==> config.mk <==
export PLATFORM = asap7
export DESIGN_NAME = uart_tx_fifo
export DESIGN_NICKNAME = d
export VERILOG_FILES = /design/src/rtl/uart_tx_fifo.sv
export SDC_FILE = /design/constraint.sdc
export NUM_CORES = 1
export LEC_CHECK = 0
export BUFFER_PORTS_ARGS = -buffer_cell BUFx4_ASAP7_75t_R
export CORE_MARGIN = 0.75
export CORE_UTILIZATION = 45
export CORNER = TC
export DETAILED_ROUTE_END_ITERATION = 8
export PLACE_DENSITY = 0.73
export SLEW_MARGIN = 20
export SYNTH_ARGS = -nofsm -noshare
export SYNTH_HDL_FRONTEND = slang
export SYNTH_SLANG_ARGS = --single-unit
==> constraint.sdc <==
# times in ps, capacitances in fF
create_clock -name CLK -period 420 [get_ports CLK]
set_input_delay 21 -clock CLK [delete_from_list [all_inputs] [get_ports CLK]]
set_output_delay 21 -clock CLK [all_outputs]
set_load 5 [all_outputs]
==> src/rtl/uart_tx_fifo.sv <==
// Byte FIFO feeding a serial sender through a WE/Busy handshake.
// Optional sticky overflow flag: define UART_TX_FIFO_OVF_FLAG_EN.
module uart_tx_fifo #(
  parameter int unsigned DEPTH = 16
) (
  input  logic                     CLK,
  input  logic                     RST_N,
  input  logic [7:0]               wr_data,
  input  logic                     wr_en,
  output logic                     full,
  output logic                     empty,
  output logic [$clog2(DEPTH):0]   count,
  input  logic                     tx_busy,
  output logic [7:0]               tx_data,
  output logic                     tx_we,
  output logic                     ovf,
  input  logic                     ovf_clr
);

  localparam int unsigned PtrW = $clog2(DEPTH);
  localparam int unsigned CntW = PtrW + 1;

  if ((DEPTH < 2) || ((DEPTH & (DEPTH - 1)) != 0)) begin : gen_bad_depth
    $error("uart_tx_fifo: DEPTH must be a power of two and at least 2");
  end

  typedef enum logic [1:0] {StIdle, StIssue, StWaitBusy, StWaitDone} state_e;

  state_e            state_q, state_d;
  logic [PtrW-1:0]   wr_ptr_q, wr_ptr_d;
  logic [PtrW-1:0]   rd_ptr_q, rd_ptr_d;
  logic [CntW-1:0]   count_q, count_d;
  logic [7:0]        tx_data_q, tx_data_d;
  logic [7:0]        mem_q [DEPTH];
  logic              push_ok;
  logic              pop;

  assign empty   = (count_q == '0);
  assign full    = (count_q == CntW'(DEPTH));
  assign count   = count_q;
  assign tx_data = tx_data_q;
  assign tx_we   = (state_q == StIssue);

  // full is registered, so a pop on the same edge cannot rescue a push.
  assign push_ok = wr_en && !full;

  always_comb begin
    state_d = state_q;
    pop     = 1'b0;
    unique case (state_q)
      StIdle: begin
        if (!empty && !tx_busy) begin
          state_d = StIssue;
          pop     = 1'b1;
        end
      end
      StIssue:    state_d = StWaitBusy;
      StWaitBusy: if (tx_busy) state_d = StWaitDone;
      StWaitDone: if (!tx_busy) state_d = StIdle;
      default:    state_d = StIdle;
    endcase
  end

  always_comb begin
    wr_ptr_d  = wr_ptr_q;
    rd_ptr_d  = rd_ptr_q;
    tx_data_d = tx_data_q;
    count_d   = count_q + CntW'(push_ok) - CntW'(pop);
    if (push_ok) wr_ptr_d = wr_ptr_q + PtrW'(1);
    if (pop) begin
      rd_ptr_d  = rd_ptr_q + PtrW'(1);
      tx_data_d = mem_q[rd_ptr_q];
    end
  end

  always_ff @(posedge CLK) begin
    if (!RST_N) begin
      state_q   <= StIdle;
      wr_ptr_q  <= '0;
      rd_ptr_q  <= '0;
      count_q   <= '0;
      tx_data_q <= 8'h00;
    end else begin
      state_q   <= state_d;
      wr_ptr_q  <= wr_ptr_d;
      rd_ptr_q  <= rd_ptr_d;
      count_q   <= count_d;
      tx_data_q <= tx_data_d;
    end
  end

  // Storage needs no reset: pointers and count define what is valid.
  always_ff @(posedge CLK) begin
    if (RST_N && push_ok) mem_q[wr_ptr_q] <= wr_data;
  end

`ifdef UART_TX_FIFO_OVF_FLAG_EN
  logic ovf_q, ovf_d;

  always_comb begin
    ovf_d = ovf_q;
    if (wr_en && full) begin
      ovf_d = 1'b1;
    end else if (ovf_clr) begin
      ovf_d = 1'b0;
    end
  end

  always_ff @(posedge CLK) begin
    if (!RST_N) ovf_q <= 1'b0;
    else        ovf_q <= ovf_d;
  end

  assign ovf = ovf_q;
`else
  logic unused_ovf_clr;
  assign unused_ovf_clr = ovf_clr;
  assign ovf = 1'b0;
`endif

endmodule
### Word-level counts from Yosys, hierarchy flattened

Memories as Yosys holds them, arrays and structs flattened. A register that Yosys moved wholly into a read port is not among the register bits.
Index checks and enable logic that the tools add are counted.

| storage, ports and cells | value |
|---|---|
| register bits after elaboration | 15 |
| RAM bits | 128 |
| bits of input ports | 13 |
| output and inout port bits | 17 |
| logic and storage cells | 34 |
| memories kept | 1 |

| cells by class | value |
|---|---|
| $add $sub $neg | 4 |
| equal/unequal tests | 7 |
| mux-type cells | 8 |
| reductions and logical operators | 10 |

Memories:

| memory | words | width | read ports | clocked after memory_dff | wr ports | RTL line | source |
|---|---|---|---|---|---|---|---|
| mem_q | 16 | 8 | 1 | 1 | 1 | 34 | `logic [7:0] mem_q [DEPTH];` |

Operator list:

| operator | count |
|---|---|
| 4-bit by 1-bit adder with 4-bit output (second input constant) | 2 |
| 2-bit one-hot mux with 4 select lines | 1 |
| 2-bit two-way mux | 3 |
| 2-bit != test (second input constant) | 3 |
| 5-bit by 1-bit adder with 5-bit output | 1 |
| 5-bit == test (second input constant) | 1 |
| 5-bit zero test | 1 |
| 5-bit by 1-bit subtractor with 5-bit output | 1 |
| 2-bit == test (second input constant) | 2 |
| 1-bit zero test | 4 |
| 1-bit two-way mux | 4 |
| 1-bit logical AND | 3 |
| 3-bit AND reduction | 1 |
| 2-bit by 1-bit == test with 1-bit output (second input constant) | 1 |
| 2-bit zero test | 1 |

### Logic depth before layout (Yosys ltp)

Gate-level depths: netlist (run 1).

| logic depth | value |
|---|---|
| word-level depth | 6 |
| gate-level depth with buffers | 11 |
| gate-level depth less buffers | 9 |

### Worst setup path before layout (run 1)

OpenSTA, ideal clock, no wires.

| path | value |
|---|---|
| path kind | register to register |
| from | reg count_q[1], in the netlist count[1] |
| to | reg count_q[4], in the netlist count[4] |
| setup time | 17.2 ps |
| arrival time | 350.1 ps |
| data required time | 402.8 ps |
| setup slack | 52.6 ps |
| stages on the path, launching flop included | 10 |
| path buffers | 0 |
| period minus slack after synthesis | 367.4 ps |
| path through | DFFHQNx1 > AND5x2 > NOR3x1 > XNOR2x2 > NOR2x1 > FAx1 > NOR2x1 > AO32x1 > XNOR2x2 > AND2x2 |

| between the ends | value |
|---|---|
| cells in the longest elaborated chain, start to end | 6 |
| elaborated cells between the ends (all ways) | 10 |
| classes of those cells | add/sub: 2; eq/ne: 1; mux: 2; reduce/logical: 5 |

Ends and longest elaborated chain:

| what | RTL line | source |
|---|---|---|
| start, declared | 32 | `logic [CntW-1:0] count_q, count_d;` |
| start signal, assigned | 87 | `count_q <= count_d;` |
| 5-bit zero test | 38 | `assign empty = (count_q == '0);` |
| net empty | 11 | `output logic empty,` |
| 1-bit zero test | 52 | `if (!empty && !tx_busy) begin` |
| 1-bit logical AND | 52 |  |
| 1-bit two-way mux | 52 |  |
| 1-bit two-way mux | 50 | `unique case (state_q)` |
| 5-bit by 1-bit subtractor with 5-bit output | 68 | `count_d = count_q + CntW'(push_ok) - CntW'(pop);` |

The timed path passes the listed nets, and every way through them passes these cells.
A chain may end at the register's enable or synchronous reset.

### Worst setup path in the final report (run 1)

| path | value |
|---|---|
| from | reg count_q[1], in the netlist count[1] |
| to | reg count_q[4], in the netlist count[4] |

| between the ends | value |
|---|---|
| cells in the longest elaborated chain, start to end | 6 |
| elaborated cells between the ends (all ways) | 10 |
| classes of those cells | add/sub: 2; eq/ne: 1; mux: 2; reduce/logical: 5 |

Ends and longest elaborated chain:

| what | RTL line |
|---|---|
| parallel branches: the longest is 5 deep, another holds 5-bit by 1-bit adder with 5-bit output | n/a |
| 5-bit by 1-bit subtractor with 5-bit output (*) | 68 |

Mark *: on every way between the ends.

==> impl_metrics.env, run 1 <==
export IMPL_outcome="finished, final reports clean"
export IMPL_worst_pin_slew_ps=170
export IMPL_clock_fmax_mhz=2780
export IMPL_r2r_start="count[1]"
export IMPL_cts_buffers=17
export IMPL_syn_inst=812
export IMPL_drive_gt1_share_pct=29.8
export IMPL_slowest_stage="DFFHQNx1"
export IMPL_critPathTopFamily="simple AND/OR/NAND/NOR gates"
export IMPL_skew_ps=7.61
export IMPL_areaGrowthSynthToFinish_pct=7.59
export IMPL_min_period_ps=360
export IMPL_setup_viol_count_final=0
export IMPL_p_leak_nw=103
export IMPL_slew_viol_final=0
export IMPL_drc_errors=0
export IMPL_crit_start="count[1]"
export IMPL_hold_viol_final=0
export IMPL_rsz0062_at_grt="no"
export IMPL_fin_crit_sh_pct=85.7
export IMPL_p_sw_w=0.000478
export IMPL_clockBufferDepth=2
export IMPL_num_io_pins=30
export IMPL_p_sw_share_pct=30.6
export IMPL_fin_util_pct=49.5
export IMPL_via_per_inst=7.20
export IMPL_criticalPathCategory="reg -> reg"
export IMPL_cts_root_buf="BUFx4"
export IMPL_setup_ws_ps=60.2
export IMPL_crit_cells=9
export IMPL_ant_nets=0
export IMPL_hold_class="in -> reg"
export IMPL_cpPeakStageDelay_ps=81
export IMPL_clock_sinks=151
export IMPL_die_w_um=16.7
export IMPL_required_ps=492
export IMPL_maxCapViolations=0
export IMPL_ctsResizeCount=0
export IMPL_grt_max_degree=69
export IMPL_cts_tree="built"
export IMPL_diodes=0
export IMPL_cp_arrival_ps=432
export IMPL_placedCellCount=887
export IMPL_gp_congestion=0.554
export IMPL_vdd_drop_max_v=0.00393
export IMPL_synth_area_sq_um=103
export IMPL_ys_seq_elements=151
export IMPL_intPower_w=0.00108
export IMPL_fillers=1091
export IMPL_wl_um=1870
export IMPL_rrSetupSlack_ps=60
export IMPL_numPortBuffers=27
export IMPL_h_tree_depth=4
export IMPL_overflow=0
export IMPL_coreArea_sq_um=225
export IMPL_start_util_pct=46.1
export IMPL_grt_pass1_wl_um=2930
export IMPL_syn_nets=826
export IMPL_ys_seq_area_share_pct=42.6
export IMPL_clockPowerShare_pct=25.0
export IMPL_setup_worst_path_end_class="flop"
export IMPL_yosysWarnings=1
export IMPL_postCtsHoldBufs=29
export IMPL_first_iter_violations=137
export IMPL_fin_nets=839
export IMPL_powerDensity_mw_per_mm2=14000
export IMPL_crit_buf_inv=0
export IMPL_die_height_um=16.7
export IMPL_fp_row_count=55
export IMPL_crit_end="count[4]"
export IMPL_crit_fanout=7
export IMPL_synth_cell_types=34
export IMPL_insertion_delay_ps=86
export IMPL_p_seq_share_pct=40.6
export IMPL_hold_start="tx_busy"
export IMPL_instances_no_fill=946
export IMPL_grt_usage_pct=8.28
export IMPL_vias=6812
export IMPL_r2r_worst_path_cells=9
export IMPL_relSlewSlack_pct=47.0
export IMPL_synth_area_per_cell_sq_um=0.127
export IMPL_p_comb_share_pct=34.4
export IMPL_placed_area_sq_um=104
export IMPL_path_cells="AND5x2 > NOR3x1 > XNOR2x2 > NOR2x1 > FAx1 > NOR2x1 > AO32x1 > XNOR2x2 > AND2x2"
export IMPL_setup_tns_ps=0
export IMPL_cp_start_kind="flop"
export IMPL_cts_setup_buffers=0
export IMPL_path_clk_slew_ps=15
export IMPL_die_area_sq_um=277
export IMPL_dpl_worst_slack_ps=58.6
export IMPL_drt_pass1_iter_count=4
export IMPL_grt_pass1_vias=5908
export IMPL_routedWlPerCell_um=1.97
export IMPL_r2r_end="count[4]"
export IMPL_fin_area_sq_um=111
export IMPL_dp_final_hpwl_um=1140
[synth_stat cells]
library cell / number / area, sq um
BUFx12f: 1 / 0.262
AND4x1: 11 / 1.12
AO21x1: 100 / 8.75
AOI21x1: 2 / 0.233
XNOR2x2: 8 / 1.28
OAI21x1: 1 / 0.117
DFFHQNx1: 151 / 44.0
INVx1: 89 / 3.89
BUFx2: 38 / 2.77
AO21x2: 2 / 0.204
OA211x2: 72 / 8.40
AND3x1: 16 / 1.40
AND5x1: 2 / 0.233
OR2x2: 2 / 0.175
TIELOx1: 1 / 0.0437
BUFx6f: 3 / 0.437
FAx1: 1 / 0.204
OR3x1: 6 / 0.525
OA33x2: 16 / 2.33
BUFx3: 24 / 2.10
BUFx4f: 4 / 0.467
INVx2: 1 / 0.0583
NAND3x2: 2 / 0.583
NOR3x1: 1 / 0.160
NAND2x1: 113 / 9.89
AND5x2: 1 / 0.292
OR4x1: 4 / 0.408
AO32x1: 1 / 0.117
OA21x2: 39 / 3.98
AOI211x1: 1 / 0.175
NOR2x1: 87 / 7.61
AND4x2: 1 / 0.117
AND2x2: 10 / 0.875
NAND3x1: 1 / 0.160
[cells by family (layout without fill, tap and decap cells)]
| family | after synthesis | after routing | synth area share (%) |
|---|---|---|---|
| xor+xnor | 8 | 8 | 1.24 |
| other cells | 1 | 1 | 0.0423 |
| fa+ha+maj | 1 | 1 | 0.197 |
| compound gates | 234 | 234 | 23.5 |
| simple gates | 257 | 257 | 22.8 |
| buf+inv | 160 | 184 | 9.66 |
| flops | 151 | 151 | 42.6 |
[tightest hold or removal path, cell delays in order]
cell	delay (ps)
BUFx2	15
BUFx4	26
AND2x2	19
OA21x2	22
[sequential cells by signal, summed over array words and instances, names as in the netlist]
name and cells:
count 5, rd_ptr_q 4, mem_q 128, wr_ptr_q 4, state_q 2, tx_data 8
[per-stage QoR]
stage / hold slack, ps / power [W]
2_1_floorplan: 29.2 / 0.00111
3_3_place_gp: 64.5 / 0.00117
3_5_place_dp: 65.0 / 0.00118
4_1_cts: 0.503 / 0.00156
5_1_grt: 0.0128 / 0.00160
6_report: 3.49 / 0.00156
[per-layer routing]
layer / vias to the layer above / share of wire [%] / routed length, um / track usage [%]
M7: - / 0 / 0 / 0
M6: 0 / 0 / 0 / 0
M5: 0 / 0.91 / 17 / 1.42
M4: 28 / 8.7 / 163 / 2.56
M3: 332 / 49 / 924 / 16.3
M2: 3722 / 41 / 763 / 20.0
M1: 2730 / - / - / -
[worst min-delay path by stage]
| stage | endpoint | slack (ps) | cells after the start |
|---|---|---|---|
| finish | state_q[0] | 3 | 4 |
| global route | state_q[0] | 0.01 | 4 |
| CTS | state_q[0] | 0.5 | 4 |
| detailed placement | mem_q[13][0] | 65 | 2 |
| global placement | mem_q[14][2] | 65 | 2 |
| floorplan | mem_q[2][7] | 29 | 1 |
[placed cells by master (no fill, tap or decap), drive strengths merged]
| cell | netlist | final |
|---|---|---|
| OR4 | 4 | 4 |
| OR2 | 2 | 2 |
| NAND3 | 3 | 3 |
| AOI211 | 1 | 1 |
| NAND2 | 113 | 113 |
| AND2 | 10 | 10 |
| AO21 | 102 | 102 |
| XNOR2 | 8 | 8 |
| AO32 | 1 | 1 |
| OA33 | 16 | 16 |
| OA211 | 72 | 72 |
| AND3 | 16 | 16 |
| TIELO | 1 | 1 |
| FA | 1 | 1 |
| OAI21 | 1 | 1 |
| AND4 | 12 | 12 |
| BUF | 70 | 94 |
| INV | 90 | 90 |
| NOR3 | 1 | 1 |
| DFFHQN | 151 | 151 |
| OA21 | 39 | 39 |
| OR3 | 6 | 6 |
| AOI21 | 2 | 2 |
| NOR2 | 87 | 87 |
| AND5 | 3 | 3 |
[power by group through the flow]
stage	sequential, W	clock [W]	combinational [W]
after global placement	0.000646	0	0.000528
after floorplan	0.000636	0	0.000470
after detailed placement	0.000646	0	0.000530
after global routing	0.000637	0.000404	0.000560
after CTS	0.000633	0.000390	0.000537
final	0.000632	0.000389	0.000537
[final cells by class]
type / instances / area (sq um) / area share [%]
clock buffer: 30 / 5.02 / 4.51
inverter: 90 / 3.95 / 3.55
multi-input combinational: 500 / 49.3 / 44.4
sequential: 151 / 44.1 / 39.6
tap: 110 / 3.21 / 2.88
tie: 1 / 0.0437 / 0.0393
timing repair buffer: 64 / 5.63 / 5.06
Power figures use the tool's default switching activity.
==> inputs of run 2 (changes only) <==
--- a/config.mk
+++ b/config.mk
@@ -6,6 +6,7 @@
 export NUM_CORES = 1
 export LEC_CHECK = 0
 export BUFFER_PORTS_ARGS = -buffer_cell BUFx4_ASAP7_75t_R
+export CORE_ASPECT_RATIO = 0.7
 export CORE_MARGIN = 0.75
 export CORE_UTILIZATION = 45
 export CORNER = TC
==> run 2 against run 1 <==
Hold slack improved by 2.6 ps. Final cell count is 1.6% lower. Maximum frequency is 0.81% higher. Non-clock buffer count up 1. First-iteration DRC count rose by 42%. Via count is 1.0% higher.
==> impl_metrics.env, run 2 (same netlist as run 1, synthesis figures left out) <==
export IMPL_outcome="finished, final reports clean"
export IMPL_hold_viol_final=0
export IMPL_hold_class="in -> reg"
export IMPL_h_tree_depth=4
export IMPL_final_common_cell="DFFHQNx1"
export IMPL_placedCellCount=871
export IMPL_path_clk_slew_ps=15
export IMPL_fin_util_pct=49.6
export IMPL_wl_um=1900
export IMPL_use_m2_pct=22.2
export IMPL_p_seq_share_pct=40.2
export IMPL_most_common_layout_cells="DFFHQNx1 (150), NAND2x1 (113), AO21x1 (100), INVx1 (89), NOR2x1 (87)"
export IMPL_postCtsHoldBufs=28
export IMPL_num_io_pins=30
export IMPL_insertion_delay_ps=85
export IMPL_grtUsagem3_pct=15.4
export IMPL_dp_final_hpwl_um=1210
export IMPL_grt_util_m4_pct=2.53
export IMPL_first_iter_violations=195
export IMPL_setup_worst_path_end_class="flop"
export IMPL_required_ps=491
export IMPL_vias=6882
export IMPL_cp_arrival_ps=428
export IMPL_min_period_ps=357
export IMPL_gp_congestion=0.544
export IMPL_cts_buffers=17
export IMPL_start_util_pct=46.0
export IMPL_criticalPathCategory="reg -> reg"
export IMPL_skew_ps=5.07
export IMPL_largest_register_ffs=128
export IMPL_largest_register="mem_q"
export IMPL_numPortBuffers=27
export IMPL_setup_viol_count_final=0
export IMPL_drt_pass1_iter_count=3
export IMPL_clockBufferDepth=2
export IMPL_p_leak_nw=104
export IMPL_cts_root_buf="BUFx4"
export IMPL_coreArea_sq_um=225
export IMPL_setup_ws_ps=63.1
export IMPL_cp_start_kind="flop"
export IMPL_die_area_sq_um=278
export IMPL_areaGrowthSynthToFinish_pct=7.87
export IMPL_intPower_w=0.00111
export IMPL_worst_pin_slew_ps=176
export IMPL_fin_crit_sh_pct=85.0
export IMPL_ctsResizeCount=0
export IMPL_clock_fmax_mhz=2800
export IMPL_p_sw_w=0.000487
export IMPL_diodes=0
export IMPL_vdd_drop_max_v=0.00416
export IMPL_grt_usage_pct=8.52
export IMPL_p_sw_share_pct=30.5
export IMPL_overflow=0
export IMPL_ant_nets=0
export IMPL_die_w_um=19.6
export IMPL_cts_setup_buffers=0
export IMPL_maxCapViolations=0
export IMPL_dpl_worst_slack_ps=61.1
export IMPL_fp_row_count=46
export IMPL_slew_viol_final=0
export IMPL_clock_sinks=151
export IMPL_relSlewSlack_pct=45.0
export IMPL_setup_tns_ps=0
export IMPL_clockPowerShare_pct=26.6
export IMPL_grt_pass1_wl_um=2940
export IMPL_crit_fanout=7
export IMPL_cts_tree="built"
export IMPL_routedWlPerCell_um=2.04
export IMPL_powerDensity_mw_per_mm2=14300
export IMPL_total_power_w=0.00160
export IMPL_fillers=1085
export IMPL_drive_gt1_share_pct=30.0
export IMPL_die_height_um=14.2
export IMPL_via_per_inst=7.39
export IMPL_drc_errors=0
export IMPL_rsz0062_at_grt="no"
export IMPL_fin_nets=840
export IMPL_grt_max_degree=49
export IMPL_p_comb_share_pct=33.2
export IMPL_instances_no_fill=931
export IMPL_grt_pass1_vias=5868
export IMPL_top_usage_layer="M2"
==> run 2: final cells by class <==
cell class | count | area [sq um] | area share (%)
flip-flops and latches | 151 | 44.1 | 39.5
repair buffers | 65 | 5.85 | 5.24
tie cells | 1 | 0.0437 | 0.0392
clock inverters | 3 | 0.219 | 0.196
well taps | 92 | 2.68 | 2.41
clock buffers | 29 | 5.39 | 4.84
inverters | 90 | 3.95 | 3.54
multi-input cells | 500 | 49.3 | 44.2
==> run 2: power by group through the flow <==
stage	Clock (W)	Sequential [W]	Combinational [W]
CTS	0.000426	0.000643	0.000529
global placement	0	0.000655	0.000519
floorplan	0	0.000636	0.000470
detailed placement	0	0.000656	0.000522
finish	0.000424	0.000642	0.000530
global route	0.000440	0.000647	0.000550
==> run 2: per-stage QoR <==
step	hold WS (ps)	cell area, sq um
2_1_floorplan	29.2	103
6_report	6.10	112
4_1_cts	3.43	112
5_1_grt	0.926	112
3_5_place_dp	65.2	104
3_3_place_gp	65.1	104
==> run 2: worst max-delay path: stages (launching register included) <==
cell and delay (ps):
DFFHQNx1 79, AND5x2 52, NOR3x1 20, XNOR2x2 36, NOR2x1 14, FAx1 42
NOR2x1 18, AO32x1 35, XNOR2x2 29, AND2x2 19
==> run 2: per-layer routing <==
metal | wire length, um | part of all wire, % | vias to the layer above
M6 | 0 | 0 | 0
M5 | 18 | 0.95 | 0
M7 | 0 | 0 | -
M3 | 836 | 44 | 320
M1 | - | - | 2733
M2 | 874 | 46 | 3799
M4 | 166 | 8.8 | 30
==> run 2: final timing paths <==
kind | from | to | slack [ps] | depth (start not counted)
min reg2reg | mem_q[14][7] | mem_q[14][7] | 65 | 2
min | tx_busy | state_q[0] | 6 | 4
max | count[3] | count[4] | 63 | 9
max reg2reg | count[3] | count[4] | 63 | 9
==> inputs of run 3 (changes only) <==
==> constraint.sdc (replaced) <==
# times in ps, capacitances in fF
create_clock -name CLK -period 346 [get_ports CLK]
set_input_delay 17.3 -clock CLK [delete_from_list [all_inputs] [get_ports CLK]]
set_output_delay 17.3 -clock CLK [all_outputs]
set_load 5 [all_outputs]
==> run 3 against run 2 <==
Register-to-register slack got worse by 55 ps. Combinational power grew 28%. Power grew 29%. Highest routed layer unchanged.
==> impl_metrics.env, run 3 (same netlist as run 1, synthesis figures left out) <==
export IMPL_r2r_end="count[4]"
export IMPL_h_tree_depth=4
export IMPL_criticalPathCategory="reg -> reg"
export IMPL_dp_final_hpwl_um=1270
export IMPL_hold_start="tx_busy"
export IMPL_relSlewSlack_pct=60.3
export IMPL_placedCellCount=895
export IMPL_grt_pass1_vias=6075
export IMPL_worst_pin_slew_ps=127
export IMPL_insertion_delay_ps=85
export IMPL_vias=6854
export IMPL_fp_row_count=46
export IMPL_rsz0062_at_grt="yes"
export IMPL_cpPeakStageDelay_ps=65
export IMPL_instances_no_fill=956
export IMPL_outcome="finished, final reports clean"
export IMPL_start_util_pct=46.0
export IMPL_cp_start_kind="flop"
export IMPL_final_common_cell="DFFHQNx1"
export IMPL_rrSetupSlack_ps=8
export IMPL_cts_root_buf="BUFx4"
export IMPL_slowest_stage="DFFHQNx1"
export IMPL_grt_pass1_wl_um=3000
export IMPL_path_cells="AND5x2 > NOR3x1 > XNOR2x2 > NOR2x1 > FAx1 > NOR2x1 > AO32x1 > XNOR2x2 > AND2x2"
export IMPL_grt_max_degree=30
export IMPL_cp_arrival_ps=409
export IMPL_path_clk_slew_ps=16
export IMPL_setup_viol_count_final=0
export IMPL_skew_ps=5.39
export IMPL_ant_nets=0
export IMPL_largest_register="mem_q"
export IMPL_cts_buffers=17
export IMPL_num_io_pins=30
export IMPL_clock_fmax_mhz=2960
export IMPL_min_delay_path_depth=4
export IMPL_drive_gt1_share_pct=32.2
export IMPL_r2r_start="count[3]"
export IMPL_wl_um=1940
export IMPL_setup_tns_ps=0
export IMPL_crit_fanout=4
export IMPL_die_height_um=14.2
export IMPL_holdWs_ps=4.50
export IMPL_fin_crit_sh_pct=97.6
export IMPL_maxCapViolations=0
export IMPL_p_leak_nw=111
export IMPL_min_period_ps=338
export IMPL_areaGrowthSynthToFinish_pct=11.3
export IMPL_die_area_sq_um=278
export IMPL_required_ps=418
export IMPL_holdPathEnd="state_q[1]"
export IMPL_overflow=0
export IMPL_drt_pass1_iter_count=4
export IMPL_clockBufferDepth=2
export IMPL_largest_register_ffs=128
export IMPL_gp_congestion=0.549
export IMPL_clock_sinks=151
export IMPL_r2r_worst_path_cells=9
export IMPL_via_per_inst=7.17
export IMPL_coreArea_sq_um=225
export IMPL_powerDensity_mw_per_mm2=17900
export IMPL_grt_usage_pct=8.62
export IMPL_fin_nets=866
export IMPL_hold_viol_final=0
export IMPL_drc_errors=0
export IMPL_setup_worst_path_end_class="flop"
export IMPL_critPathTopFamily="simple AND/OR/NAND/NOR gates"
export IMPL_slew_viol_final=0
export IMPL_routedWlPerCell_um=2.03
export IMPL_first_iter_violations=264
export IMPL_die_w_um=19.6
export IMPL_crit_buf_inv=0
export IMPL_diodes=0
export IMPL_hold_class="in -> reg"
export IMPL_most_common_layout_cells="DFFHQNx1 (149), NAND2x1 (113), AO21x1 (100), INVx1 (89), NOR2x1 (87)"
export IMPL_vdd_drop_max_v=0.00464
export IMPL_fillers=1096
export IMPL_numPortBuffers=27
export IMPL_cts_tree="built"
[run 3: changes by cell type in the layout (fill, tap and decap cells not counted), moves of 2 or more]
cell | before | now
BUFx24 | 1 | 5
BUFx3 | 7 | 30
BUFx6f | 3 | 5
BUFx2 | 31 | 29
BUFx10 | 21 | 19
[run 3: metrics by stage]
step / total power [W] / area, sq um / setup WS, ps / util (%)
final: 0.00206 / 115 / 8.27 / 51.2
after global routing: 0.00211 / 115 / -3.02 / 51.2
after CTS: 0.00206 / 115 / 5.20 / 51.2
after detailed placement: 0.00146 / 106 / 3.71 / 47.2
after global placement: 0.00146 / 106 / 9.05 / 47.2
after floorplan: 0.00134 / 103 / -13.1 / -
[run 3: area by class of cell]
cell class	instances	area [sq um]	share of cell area (%)
inverters	90	3.95	3.43
repair buffers	91	8.22	7.15
flip-flops and latches	151	44.1	38.3
clock inverters	4	0.335	0.291
tie cells	1	0.0437	0.0380
clock buffers	27	6.40	5.56
well taps	92	2.68	2.33
multi-input cells	500	49.3	42.9
[run 3: report_power, final]
group	leakage [nW]	switching, W	internal, W
Clock	10.2	0.000209	0.000397
Combinational	67.9	0.000318	0.000359
Sequential	33.2	0.0000821	0.000695
Total	111	0.000608	0.00145
[run 3: worst max-delay path by stage]
stage                     startpoint  cells after the start  slack [ps]        to
final                       count[3]                      9           8  count[4]
after global routing        count[3]                      9          -3  count[4]
after CTS                   count[0]                      9           5  count[4]
after detailed placement    count[0]                      9           4  count[4]
after global placement      count[0]                      9           9  count[4]
after floorplan             count[1]                      9         -13  count[4]
[run 3: per-layer routing]
| layer | track usage [%] | routed length, um | vias to the layer above |
|---|---|---|---|
| M4 | 3.30 | 218 | 23 |
| M3 | 15.5 | 842 | 331 |
| M6 | 0 | 0 | 0 |
| M7 | 0 | 0 | - |
| M5 | 1.71 | 21 | 0 |
| M1 | - | - | 2784 |
| M2 | 21.6 | 853 | 3716 |
[run 3: tightest hold or removal path, stage by stage]
cell and delay, ps:
BUFx2 15, BUFx4 26, OR3x1 28, AND3x1 17
[run 3: timing repair]
item | 4_1_cts | 5_1_grt
hold endpoints to repair | 146 | 0
hold buffers | 29 | 0
setup buffers | 0 | 1
setup endpoints to repair | 0 | 1
resized for setup | 0 | 0
